==> config.mk <==
export PLATFORM = ihp-sg13g2
export DESIGN_NAME = gpio_ctrl
export DESIGN_NICKNAME = d
export VERILOG_FILES = /design/src/rtl/gpio_ctrl.sv
export SDC_FILE = /design/constraint.sdc
export NUM_CORES = 1
export LEC_CHECK = 0
export ABC_AREA = 1
export BUFFER_PORTS_ARGS = -buffer_cell sg13g2_buf_4
export CAP_MARGIN = 20
export CELL_PAD_IN_SITES_DETAIL_PLACEMENT = 1
export CELL_PAD_IN_SITES_GLOBAL_PLACEMENT = 2
export CORE_ASPECT_RATIO = 0.5
export CORE_MARGIN = 35
export CORE_UTILIZATION = 30
export DETAILED_ROUTE_END_ITERATION = 6
export PLACE_DENSITY = 0.82
export RECOVER_POWER = 25
export SYNTH_ARGS = -nofsm -noshare
export SYNTH_HDL_FRONTEND = slang
export SYNTH_SLANG_ARGS = --single-unit
export TNS_END_PERCENT = 1
==> constraint.sdc <==
create_clock -name clk -period 3 [get_ports clk]
set_input_delay 0.9 -clock clk [delete_from_list [all_inputs] [get_ports clk]]
set_output_delay 0.9 -clock clk [all_outputs]
set_load 0.02 [all_outputs]
==> src/rtl/gpio_ctrl.sv <==
// -----------------------------------------------------------------------------
// gpio_ctrl -- memory-mapped GPIO block with optional edge interrupts.
//
// Optional feature macro: GPIO_IRQ_EN
//   defined   : IE / IS registers, edge-detect flop and the irq output exist.
//   undefined : offsets 6 and 7 ignore writes and read 0, irq is tied to 0.
//
// Ports
//   clk                 system clock, rising edge
//   rstn                asynchronous active-low reset
//   sel                 peripheral select
//   addr[4:0]           byte offset, addr[4:2] picks the register
//   datamem_wr[3:0]     per-byte-lane write enables
//   data_wr0..data_wr3  write data lanes 0..3 (lane 0 = bits [7:0])
//   data_rd[31:0]       registered read data, 1-cycle latency
//   gpio_i              asynchronous pin inputs
//   gpio_o / gpio_oe    pin output values / output enables (1 = drive)
//   irq                 level interrupt request
//
// Bus handshake: there is no valid/ready pair. A cycle with sel=1 and
// datamem_wr!=0 is a write that takes effect on that clock edge; a cycle with
// sel=1 and datamem_wr=0 is a read whose data appears on data_rd after that
// edge. Every other cycle loads data_rd with 0.
//
// Register map (addr[4:2]): 0 OUT, 1 DIR, 2 IN (ro), 3 SET, 4 CLR, 5 TGL,
// 6 IE, 7 IS (write-1-to-clear). Bits at or above GPIO_W read as 0.
// -----------------------------------------------------------------------------
module gpio_ctrl #(
  parameter int GPIO_W   = 8,
  parameter int IRQ_EDGE = 1
) (
  input  logic              clk,
  input  logic              rstn,
  input  logic              sel,
  input  logic [4:0]        addr,
  input  logic [3:0]        datamem_wr,
  input  logic [7:0]        data_wr0,
  input  logic [7:0]        data_wr1,
  input  logic [7:0]        data_wr2,
  input  logic [7:0]        data_wr3,
  output logic [31:0]       data_rd,
  input  logic [GPIO_W-1:0] gpio_i,
  output logic [GPIO_W-1:0] gpio_o,
  output logic [GPIO_W-1:0] gpio_oe,
  output logic              irq
);

  localparam logic [2:0] REG_OUT = 3'd0;
  localparam logic [2:0] REG_DIR = 3'd1;
  localparam logic [2:0] REG_IN  = 3'd2;
  localparam logic [2:0] REG_SET = 3'd3;
  localparam logic [2:0] REG_CLR = 3'd4;
  localparam logic [2:0] REG_TGL = 3'd5;
  localparam logic [2:0] REG_IE  = 3'd6;
  localparam logic [2:0] REG_IS  = 3'd7;

  // Byte-lane decode, then truncation to the implemented pin width.
  logic [31:0]       wdata;
  logic [31:0]       wmask;
  logic [31:0]       wgated;
  logic [GPIO_W-1:0] wbits;
  logic [GPIO_W-1:0] wm;
  logic              wr_en;
  logic              rd_en;
  logic [2:0]        reg_sel;

  assign wdata   = {data_wr3, data_wr2, data_wr1, data_wr0};
  assign wmask   = {{8{datamem_wr[3]}}, {8{datamem_wr[2]}},
                    {8{datamem_wr[1]}}, {8{datamem_wr[0]}}};
  assign wgated  = wdata & wmask;
  assign wbits   = wgated[GPIO_W-1:0];
  assign wm      = wmask[GPIO_W-1:0];
  assign wr_en   = sel & (|datamem_wr);
  assign rd_en   = sel & ~(|datamem_wr);
  assign reg_sel = addr[4:2];

  // Bits above GPIO_W and addr[1:0] are intentionally discarded.
  logic unused_bits;
  assign unused_bits = (^{wgated, wmask, addr[1:0]}) ^ (IRQ_EDGE != 0);

  logic [GPIO_W-1:0] out_q, out_d;
  logic [GPIO_W-1:0] dir_q, dir_d;
  logic [GPIO_W-1:0] sync1_q;
  logic [GPIO_W-1:0] in_q;        // second synchroniser stage = IN register
  logic [31:0]       data_rd_q, data_rd_d;
  logic [31:0]       rd_val;

`ifdef GPIO_IRQ_EN
  logic [GPIO_W-1:0] prev_q;      // IN one cycle ago, for edge detection
  logic [GPIO_W-1:0] ie_q, ie_d;
  logic [GPIO_W-1:0] is_q, is_d;
  logic [GPIO_W-1:0] edge_ev;
  logic              irq_q;

  assign edge_ev = (IRQ_EDGE != 0) ? (in_q & ~prev_q) : (~in_q & prev_q);

  always_comb begin
    ie_d = ie_q;
    is_d = is_q;
    if (wr_en && reg_sel == REG_IE) ie_d = (ie_q & ~wm) | wbits;
    if (wr_en && reg_sel == REG_IS) is_d = is_q & ~wbits;
    // OR-ing the event in last makes a same-cycle set win over the clear.
    is_d = is_d | edge_ev;
  end

  always_ff @(posedge clk or negedge rstn) begin
    if (!rstn) begin
      prev_q <= '0;
      ie_q   <= '0;
      is_q   <= '0;
      irq_q  <= 1'b0;
    end else begin
      prev_q <= in_q;
      ie_q   <= ie_d;
      is_q   <= is_d;
      irq_q  <= |(is_q & ie_q);
    end
  end

  assign irq = irq_q;
`else
  assign irq = 1'b0;
`endif

  always_comb begin
    out_d = out_q;
    dir_d = dir_q;
    if (wr_en) begin
      case (reg_sel)
        REG_OUT: out_d = (out_q & ~wm) | wbits;
        REG_DIR: dir_d = (dir_q & ~wm) | wbits;
        REG_SET: out_d = out_q | wbits;
        REG_CLR: out_d = out_q & ~wbits;
        REG_TGL: out_d = out_q ^ wbits;
        default: ;
      endcase
    end
  end

  always_comb begin
    rd_val = '0;
    case (reg_sel)
      REG_OUT: rd_val[GPIO_W-1:0] = out_q;
      REG_DIR: rd_val[GPIO_W-1:0] = dir_q;
      REG_IN:  rd_val[GPIO_W-1:0] = in_q;
`ifdef GPIO_IRQ_EN
      REG_IE:  rd_val[GPIO_W-1:0] = ie_q;
      REG_IS:  rd_val[GPIO_W-1:0] = is_q;
`endif
      default: rd_val = '0;
    endcase
    data_rd_d = rd_en ? rd_val : '0;
  end

  always_ff @(posedge clk or negedge rstn) begin
    if (!rstn) begin
      out_q     <= '0;
      dir_q     <= '0;
      sync1_q   <= '0;
      in_q      <= '0;
      data_rd_q <= '0;
    end else begin
      out_q     <= out_d;
      dir_q     <= dir_d;
      sync1_q   <= gpio_i;
      in_q      <= sync1_q;
      data_rd_q <= data_rd_d;
    end
  end

  assign data_rd = data_rd_q;
  assign gpio_o  = out_q;
  assign gpio_oe = dir_q;

endmodule

==> metrics.md, run 1 <==
| Metric | Value |
|---|---|
| Placed wire-length estimate | `7.64 mm` |
| Final hold slack | `192 ps` |
| # hold bufs at CTS | `0` |
| Seq cells post-synth | `40` |
| Area of the mapped netlist | `3520 µm²` |
| XOR/XNOR Fraction of Synth Area | `0%` |
| Maximum clock insertion buffer count | `2` |
| Slowest CP cell | `nand3_1` |
| Kind of critical path | `in -> reg` |
| Reg2Reg Launch Point | `gpio_o[4]` |
| Min Clock Period, post-route | `1690 ps` |
| RR Endpoint | `gpio_o[4]` |
| Filler Cells Inserted | `780` |
| YS warnings | `1` |
| VDD IR-drop max | `3.07 mV` |
| Final critical-path setup slack | `1310 ps` |
| Port buffer count | `49` |
| Htree depth | `3` |
| Max-fanout violation count | `0` |
| Synth area leaders | `dfrbpq_1, nand2_1, a21oi_1, buf_1, o21ai_1` |
| Hold Crit Class | `reg -> reg` |
| Final instance area | `4430 µm²` |
| Vias in the first global route | `1,788` |
| Total track usage | `3.73%` |
| First-pass GRT wire length | `13.2 mm` |
| CP top delay family | `buffers and inverters` |
| Hold Crit Depth | `0` |
| PwrDens | `310 nW/µm²` |
| Cell type with the largest total area after synthesis | `dfrbpq_1` |
| Worst Reg-to-Reg Cells | `6` |
| RSZ-0062 raised after global routing | `false` |
| Final setup viols | `0` |
| Final Core Density | `40.3%` |
| Share of layout cells above drive strength 1 | `18.5%` |
| Antenna viol nets, final | `0` |
| Number of gates resized after CTS | `0` |
| Die area | `32,700 µm²` |
| Io pins | `101` |
| Detailed-route via count | `1,580` |
| Seq/Total Area, Yosys | `55.6%` |
| Crit end category | `register` |
| Largest family of logic cells by synthesized area | `simple AND/OR/NAND/NOR gates` |
| DP Area | `4220 µm²` |
| Cell mode on critical path | `buf_1` |
| Nets | `352` |
| Cell Rows | `19` |
| Max-capacitance violation count | `0` |
| P&R area growth vs syn | `25.7%` |
| Number of CTS-inserted buffers | `9` |
| Final Max Tran Viols | `0` |
| Worst Hold Path EP | `in_q[6]` |
| Remaining DRCs | `0` |
| CP Max Fanout | `8` |
| Die H | `147 µm` |
| Mux cell area share after synthesis | `0%` |
| Status | `complete, no violations` |
| Wirelength per Cell | `30.7 µm` |
| Dominant synthesized flop cell | `dfrbpq_1` |
| Clk pin slew, worst setup/hold paths | `30 ps` |
| Final non-filler cell total | `298` |
| Leak pwr | `410 nW` |
| R2r setup slk | `2280 ps` |
| Worst EP required | `3040 ps` |
| Initial antenna violation count | `0` |
| Tightest Pin Transition | `325 ps` |
| # diodes | `0` |
| Critical path, cell by cell | `buf_4, inv_2, nor3_2, nand3_1, buf_1, buf_1, o21ai_1` |
| TAP cells | `0` |
| Core area | `11,000 µm²` |
| Setup WS pre-CTS | `1150 ps` |
| Placed Instances | `289` |
| WP buf/inv | `4` |
| Hold_sp | `sync1_q[6]` |
| Most frequent cells after synthesis | `nand2_1, dfrbpq_1, buf_1` |
| Total grt overflow | `0` |
| DRT Wirelength | `9.16 mm` |
| Skew-Pair Late Insertion Delay | `170 ps` |
| Critical path data arrival time | `1730 ps` |
| Mapped Cells | `234` |
| Post-synthesis simple-gate area fraction | `22.5%` |
| Largest net degree at the start of global routing | `9` |
| Clock Sinks | `40` |
| Rel. slew slack | `87.0%` |
| Count leader, synth | `nand2_1` |
| Die X | `223 µm` |
| Max frequency | `591 MHz` |
| Mapped Avg Cell Area | `15.1 µm²` |
| CP max stage delay | `190 ps` |
| Initial DRC count | `68` |
| Starting density of the core | `32.0%` |
| Post-synth top area share | `55.6%` |
| Final Hold Viols | `0` |
| Root Driver | `buf_8` |
| Total iterations of the first detailed-routing run | `4` |
| TritonCTS clock tree | `done` |
| Worst setup SP type | `primary input` |
| Post-DR vias/cell | `5.30` |
| Clk_skew | `1.51 ps` |
| Compound-gate portion of the synthesized area | `10.3%` |
| GP Congestion | `0.523` |
| Power Total | `1.37 mW` |
| Distinct cells, synth | `19` |
| Post CTS Setup Buffer Count | `0` |
| Period utilization | `56.4%` |
| Setup TNS | `0 ps` |
-- placed cells by master, fill, tap and decap left out, drive strengths merged --
| cell type | count |
|---|---|
| dlygate4sd2 | 8 |
| a21oi | 24 |
| nand2 | 62 |
| tielo | 25 |
| nor3 | 1 |
| nand3 | 5 |
| dfrbpq | 40 |
| nor2 | 14 |
| inv | 22 |
| o21ai | 16 |
| nand2b | 14 |
| nor2b | 4 |
| buf | 63 |
-- power by group --
part | total (mW) | internal [mW] | switching, mW
Sequential | 0.812 | 0.785 | 0.0277
Clock | 0.351 | 0.220 | 0.131
Combinational | 0.209 | 0.0865 | 0.123
-- worst max-delay path by stage --
stage / depth (start not counted) / end / startpoint / slack, ps
5_1_grt: 7 / gpio_oe[6] / addr[2] / 1270
3_5_place_dp: 7 / gpio_oe[6] / addr[2] / 1150
4_1_cts: 7 / gpio_oe[6] / addr[2] / 1320
3_3_place_gp: 7 / gpio_oe[0] / addr[2] / 1180
6_report: 7 / gpio_oe[6] / addr[2] / 1310
2_1_floorplan: 7 / gpio_oe[1] / addr[2] / 1420
-- worst register-to-register path: cells and delay by family, from the launching register on --
kind	cells	stage delay, ps
flip-flops	1	230
AO/OA/AOI/OAI	1	80
buffers and inverters	1	90
AND/OR/NAND/NOR	4	200
-- final cells by class --
cell class,instances,area (µm²),area share [%]
sequential,40,1960,44.3
inverter,22,122,2.75
tie,25,181,4.10
multi-input combinational,140,1150,26.1
clock buffer,9,212,4.80
timing repair buffer,62,798,18.0
-- flip-flops by register name, indices dropped and copies added (netlist names) --
signal	count
data_rd	8
gpio_o	8
gpio_oe	8
in_q	8
sync1_q	8
-- kinds of logic (layout without fill, tap and decap cells) --
logic type	count (synthesis)	count (layout)
and+or+nand+nor	100	100
buffers and inverters	53	93
AOI/OAI and AO/OA	40	40
DFF	40	40
other	1	25
-- per-layer routing --
metal / routed length [µm] / vias up / track usage [%]
Metal5: 0 / - / 0
Metal4: 84 / 0 / 0
Metal3: 4070 / 10 / 6.06
Metal2: 5000 / 725 / 9.19
Metal1: - / 845 / -
(Power assumes the default switching activity.)
==> run 2: changes to the inputs <==
- ABC_AREA: 1 -> 0
- CORE_UTILIZATION: 30 -> 27
- PLACE_DENSITY: 0.82 -> 0.73
- clock period: 3 -> 1.5 ns (I/O delays scaled with it)
==> metrics.md, run 2 <==
| Metric | Value |
|---|---|
| Status | `complete, no violations` |
| Max-capacitance violation count | `0 (unchanged)` |
| Total track usage | `3.71% (-0.023 points)` |
| Mapped Avg Cell Area | `18.5 µm² (+23%)` |
| Seq/Total Area, Yosys | `55.1% (-0.51 points)` |
| Htree depth | `3 (unchanged)` |
| Mapped Cells | `192 (-18%)` |
| Area of the mapped netlist | `3550 µm² (+0.93%)` |
| Die X | `232 µm (+4.0%)` |
| Wl on Metal2 | `5.78 mm (+16%)` |
| Sw Ratio | `19.1% (-1.4 points)` |
| Hold Crit Class | `reg -> reg` |
| Port buffer count | `49 (unchanged)` |
| GR Util Metal3 | `5.23% (-0.83 points)` |
| # diodes | `0 (unchanged)` |
| Synth area leaders | `dfrbpq_1, mux2_1, buf_1, nand4_1, o21ai_1` |
| TAP cells | `0 (unchanged)` |
| # hold bufs at CTS | `0 (unchanged)` |
| Die area | `35,100 µm² (+7.3%)` |
| Sequential power share | `59.5% (+0.3 points)` |
| Remaining DRCs | `0 (unchanged)` |
| Skew-Pair Late Insertion Delay | `170 ps (about the same)` |
| DP Area | `4250 µm² (+0.73%)` |
| Count leader, synth | `dfrbpq_1` |
| Cell type with the largest total area after synthesis | `dfrbpq_1` |
| Comb power frac | `13.7% (-1.6 points)` |
| RR Endpoint | `gpio_o[6]` |
| Placed wire-length estimate | `8.11 mm (+6.1%)` |
| DRT Wirelength | `9.78 mm (+6.7%)` |
| Initial antenna violation count | `0 (unchanged)` |
| GR Layer Usage Metal4 | `0.113% (+0.11 points)` |
| Io pins | `101 (unchanged)` |
| Total iterations of the first detailed-routing run | `4 (unchanged)` |
| Final Max Tran Viols | `0 (unchanged)` |
| Initial DRC count | `115 (+69%)` |
| Cell Rows | `20 (+1)` |
| Final setup viols | `0 (unchanged)` |
| Worst EP required | `1530 ps (-1510 ps)` |
| Maximum clock insertion buffer count | `2 (unchanged)` |
| Final instance area | `4460 µm² (+0.66%)` |
| Kind of critical path | `in -> reg` |
| CP Max Fanout | `8 (unchanged)` |
| Critical path, cell by cell | `buf_4, buf_1, nand2_2, o21ai_1, nand4_1` |
| Final hold slack | `190 ps (-1.50 ps)` |
| Largest family of logic cells by synthesized area | `simple AND/OR/NAND/NOR gates` |
| Wirelength per Cell | `37.7 µm (+23%)` |
| Hold_sp | `sync1_q[7]` |
| Filler Cells Inserted | `840 (+7.7%)` |
| Total grt overflow | `0 (unchanged)` |
| Post-synthesis simple-gate area fraction | `18.3% (-4.2 points)` |
| Vias in the first global route | `1,698 (-5.0%)` |
| Share of layout cells above drive strength 1 | `22.0% (+3.6 points)` |
| Largest net degree at the start of global routing | `9 (unchanged)` |
| Leak pwr | `493 nW (+20%)` |
| VDD IR-drop max | `7.10 mV (+130%)` |
| Commonest cells after routing, fill and taps aside | `dfrbpq_1, buf_4, tielo, buf_1` |
| Detailed-route via count | `1,563 (-1.1%)` |
| Starting density of the core | `29.1% (-3.0 points)` |
| RSZ-0062 raised after global routing | `false` |
| Post-DR vias/cell | `6.03 (+14%)` |
| R2r setup slk | `780 ps (-1500 ps)` |
| DR WL Metal4 | `220 µm (+160%)` |
| Die H | `151 µm (+3.1%)` |
| YS warnings | `1 (unchanged)` |
| Hold Crit Depth | `0 (unchanged)` |
| Clock Power Share | `26.9% (+1.3 points)` |
| Clk pin slew, worst setup/hold paths | `30 ps (about the same)` |
| Period utilization | `81.3%` |
| Tightest Pin Transition | `376 ps (+51.7 ps)` |
| Reg2Reg Launch Point | `gpio_o[6]` |
| Worst Hold Path EP | `in_q[7]` |
| Top Usage Layer GRT | `Metal2` |
| Mux cell area share after synthesis | `8.17% (+8.2 points)` |
| Max-fanout violation count | `0 (unchanged)` |
| Metal3 wire length | `3.78 mm (-7.2%)` |
| Seq cells post-synth | `40 (unchanged)` |
| Rel. slew slack | `85.0% (-2.1 points)` |
| Number of gates resized after CTS | `0 (unchanged)` |
| Setup TNS | `0 ps (unchanged)` |
| Post CTS Setup Buffer Count | `0 (unchanged)` |
| Slowest CP cell | `nand2_2` |
| Switching power total | `0.500 mW (+77%)` |
| WP buf/inv | `2 (-2)` |
| Clk_skew | `1.85 ps (+0.346 ps)` |
| Dominant synthesized flop cell | `dfrbpq_1` |
| PwrDens | `588 nW/µm² (+90%)` |
| Number of CTS-inserted buffers | `9 (unchanged)` |
| TritonCTS clock tree | `done` |
| Most frequent cells after synthesis | `dfrbpq_1, buf_1, mux2_1, nor2_1` |
| Clock Sinks | `40 (unchanged)` |
| XOR/XNOR Fraction of Synth Area | `0% (unchanged)` |
| Antenna viol nets, final | `0 (unchanged)` |
| Crit end category | `register` |
| Final Hold Viols | `0 (unchanged)` |
| Max frequency | `820 MHz` |
| Sequential Area | `1960 µm² (unchanged)` |
| Core area | `12,200 µm² (+11%)` |
| Compound-gate portion of the synthesized area | `8.62% (-1.7 points)` |
| Min Clock Period, post-route | `1220 ps` |
| Area occupied by multi-input gates | `1250 µm² (+8.0%)` |
| Post-synth top area share | `55.1% (-0.51 points)` |
| GP Congestion | `0.522 (about the same)` |
| Root Driver | `buf_8` |
| First-pass GRT wire length | `13.9 mm (+5.0%)` |
| Worst Reg-to-Reg Cells | `3 (-3)` |
| Power Total | `2.62 mW (+91%)` |
| CP max stage delay | `210 ps (+20 ps)` |
| Nets | `313 (-11%)` |
| Internal cell power | `2.12 mW (+94%)` |
| Worst setup SP type | `primary input` |
| GR Util Metal2 | `10.1% (+0.90 points)` |
| CP top delay family | `simple AND/OR/NAND/NOR gates` |
| Critical path data arrival time | `1250 ps (-480 ps)` |
| P&R area growth vs syn | `25.4%` |
| Distinct cells, synth | `25 (+6)` |
## run 2: cell count changes after synthesis, sizes merged, moves of 9 or more
cell,previous run,this run
nand2,62,2
nand2b,14,2
a21oi,24,8
a22oi,0,9
nand4,0,15
inv,22,1
mux2,0,16
## run 2: how the worst max path moves through the flow
stage	start	endpoint	slack, ps	cells past startpoint
6_report	sel	gpio_o[7]	280	5
2_1_floorplan	sel	gpio_oe[0]	350	5
5_1_grt	sel	gpio_o[7]	270	5
3_5_place_dp	sel	gpio_o[7]	100	5
4_1_cts	sel	gpio_o[7]	300	5
3_3_place_gp	sel	gpio_oe[2]	140	4
## run 2: cell type report
cell class	instances	area share, %
repair buffers	69	19.1
tie cells	25	4.07
inverters	1	0.122
multi-input cells	115	28.0
flip-flops and latches	40	44.0
clock buffers	9	4.76
## run 2: logic make-up (layout without fill, tap and decap cells)
family                 Yosys count  count (layout)
AO/OA/AOI/OAI                   32              32
buffers and inverters           36              79
flip-flops                      40              40
multiplexers                    16              16
other                            1              25
AND/OR/NAND/NOR                 67              67
## run 2: worst register-to-register path, stage by stage (launching register included)
cell and delay, ps:
dfrbpq_1 260, nor3_1 90, o21ai_1 100, nand4_1 130
## run 2: through the flow
stage               setup slack (ps)  utilization (%)  instances
CTS                              302             36.5        259
detailed placement              96.5             34.8        250
global route                     268             36.4        259
global placement                 143             34.8        250
finish                           280             36.4        259
floorplan                        348                -        216
## run 2: power groups by stage
| stage | sequential [mW] | combinational, mW | clock [mW] |
|---|---|---|---|
| 2_1_floorplan | 1.59 | 0.167 | 0 |
| 3_3_place_gp | 1.57 | 0.359 | 0 |
| 3_5_place_dp | 1.57 | 0.363 | 0 |
| 4_1_cts | 1.56 | 0.366 | 0.716 |
| 5_1_grt | 1.57 | 0.393 | 0.751 |
| 6_report | 1.56 | 0.359 | 0.704 |
## run 2: metal layers
| metal | share of wire, % | vias up |
|---|---|---|
| Metal1 | - | 808 |
| Metal2 | 59 | 726 |
| Metal3 | 39 | 29 |
| Metal4 | 2.3 | 0 |
| Metal5 | 0 | - |
==> run 3: changes to the inputs <==
- CORE_UTILIZATION: 27 -> 30
- PLACE_DENSITY: 0.73 -> 0.77
- clock period: 1.5 -> 1.19 ns (I/O delays scaled with it)
==> metrics.md, run 3 (synthesis results as in run 2) <==
| Metric | Value |
|---|---|
| Core area | `11,000 µm² (-9.8%)` |
| First-pass GRT wire length | `13.5 mm (-2.5%)` |
| Placed wire-length estimate | `7.95 mm (-2.0%)` |
| RSZ-0062 raised after global routing | `false` |
| Number of CTS-inserted buffers | `9 (unchanged)` |
| # diodes | `0 (unchanged)` |
| Setup WS pre-CTS | `-27.4 ps (-124 ps)` |
| Total iterations of the first detailed-routing run | `4 (unchanged)` |
| Critical path data arrival time | `1090 ps (-160 ps)` |
| DRT Wirelength | `9.62 mm (-1.6%)` |
| Critical path, cell by cell | `buf_4, nor2b_2, and4_1, buf_1, mux2_1` |
| Final critical-path setup slack | `159 ps (-121 ps)` |
| Initial DRC count | `69 (-40%)` |
| Nets | `320 (+2.2%)` |
| Total track usage | `3.84% (+0.14 points)` |
| TritonCTS clock tree | `done` |
| Root Driver | `buf_8` |
| Tightest Pin Transition | `368 ps (-8.85 ps)` |
| Hold Crit Class | `reg -> reg` |
| Detailed-route via count | `1,551 (-0.77%)` |
| Worst setup SP type | `primary input` |
| P&R area growth vs syn | `27.4%` |
| Clk_skew | `2.62 ps (+0.767 ps)` |
| Kind of critical path | `in -> reg` |
| DP Area | `4340 µm² (+2.0%)` |
| GR Util Metal3 | `6.11% (+0.87 points)` |
| Cell Rows | `19 (-5.0%)` |
| Starting density of the core | `32.2% (+3.2 points)` |
| Skew-Pair Late Insertion Delay | `170 ps (about the same)` |
| Vias in the first global route | `1,671 (-1.6%)` |
| Period utilization | `86.6%` |
| Rel. slew slack | `85.3% (+0.35 points)` |
| GR Util Metal2 | `9.65% (-0.44 points)` |
| Leak pwr | `413 nW (-16%)` |
| Final instance area | `4530 µm² (+1.6%)` |
| Number of gates resized after CTS | `0 (unchanged)` |
| Antenna viol nets, final | `0 (unchanged)` |
| Final Max Tran Viols | `0 (unchanged)` |
| CP max stage delay | `220 ps (about the same)` |
| Clk pin slew, worst setup/hold paths | `30 ps (about the same)` |
| Post CTS Setup Buffer Count | `0 (unchanged)` |
| Max-capacitance violation count | `0 (unchanged)` |
| Slowest CP cell | `and4_1` |
| Htree depth | `3 (unchanged)` |
| Final Hold Viols | `0 (unchanged)` |
| Max-fanout violation count | `0 (unchanged)` |
| Clock Sinks | `40 (unchanged)` |
| Io pins | `101 (unchanged)` |
| PwrDens | `731 nW/µm² (+24%)` |
| Die X | `224 µm (-3.6%)` |
| CP Max Fanout | `3 (-5)` |
| TAP cells | `0 (unchanged)` |
| Wirelength per Cell | `36.2 µm (-4.2%)` |
| Die H | `147 µm (-2.8%)` |
| Crit end category | `register` |
| Worst EP required | `1240 ps (-290 ps)` |
| Remaining DRCs | `0 (unchanged)` |
| Min Clock Period, post-route | `1030 ps` |
| Port buffer count | `49 (unchanged)` |
| VDD IR-drop max | `5.85 mV (-18%)` |
| Status | `complete, no violations` |
| Setup TNS | `0 ps (unchanged)` |
| Largest net degree at the start of global routing | `9 (unchanged)` |
| Total grt overflow | `0 (unchanged)` |
| Initial antenna violation count | `0 (unchanged)` |
| Top Usage Layer GRT | `Metal2` |
| GP Congestion | `0.549 (+5.2%)` |
| Maximum clock insertion buffer count | `2 (unchanged)` |
| Commonest cells after routing, fill and taps aside | `dfrbpq_1, buf_4, tielo, buf_1` |
| Post-DR vias/cell | `5.83 (-3.4%)` |
| GR Layer Usage Metal4 | `0% (-0.11 points)` |
| Share of layout cells above drive strength 1 | `22.6% (+0.55 points)` |
| Die area | `32,900 µm² (-6.2%)` |
| # hold bufs at CTS | `0 (unchanged)` |
| Max frequency | `970 MHz` |
| Final setup viols | `0 (unchanged)` |
[run 3: cell types whose count changed in the layout (fill, tap and decap cells not counted), sizes merged]
cell  delta
buf      +7
[run 3: layout make-up]
cell class,instances,area [µm²]
multi-input cells,115,1250
fillers,754,6500
inverters,1,5.44
flip-flops and latches,40,1960
repair buffers,76,922
tie cells,25,181
clock buffers,9,212
[run 3: where the power goes]
| part | switching, mW | internal [mW] |
|---|---|---|
| sequential | 0.0584 | 1.91 |
| clock | 0.332 | 0.554 |
| combinational | 0.239 | 0.219 |
[run 3: worst max-delay path: cells and delay by family]
family,cells,cell delay (ps)
muxes,1,180
buffers and inverters,2,220
and+or+nand+nor,2,330
[run 3: routing by layer]
layer / wire length, µm / part of all wire, %
Metal5: 0 / 0
Metal2: 5340 / 56
Metal4: 64 / 0.67
Metal3: 4220 / 44
[run 3: metrics by stage]
stage          instances  hold slack (ps)  util, %  power [mW]
3_3_place_gp         257              185     39.3        2.43
6_report             266              190     41.0        3.31
4_1_cts              266              192     41.3        3.34
5_1_grt              266              193     41.0        3.43
2_1_floorplan        216              184        -        2.22
3_5_place_dp         257              185     39.3        2.44
[run 3: final timing paths]
kind                               to  cells past startpoint  slack, ps  startpoint
min in group asynchronous  data_rd[0]                      1        500        rstn
min                           in_q[6]                      0        190  sync1_q[6]
min reg2reg                   in_q[6]                      0        190  sync1_q[6]
max                        gpio_oe[6]                      5        160         sel
max reg2reg                 gpio_o[1]                      3        480   gpio_o[1]
max in group asynchronous  gpio_oe[1]                      3        280        rstn
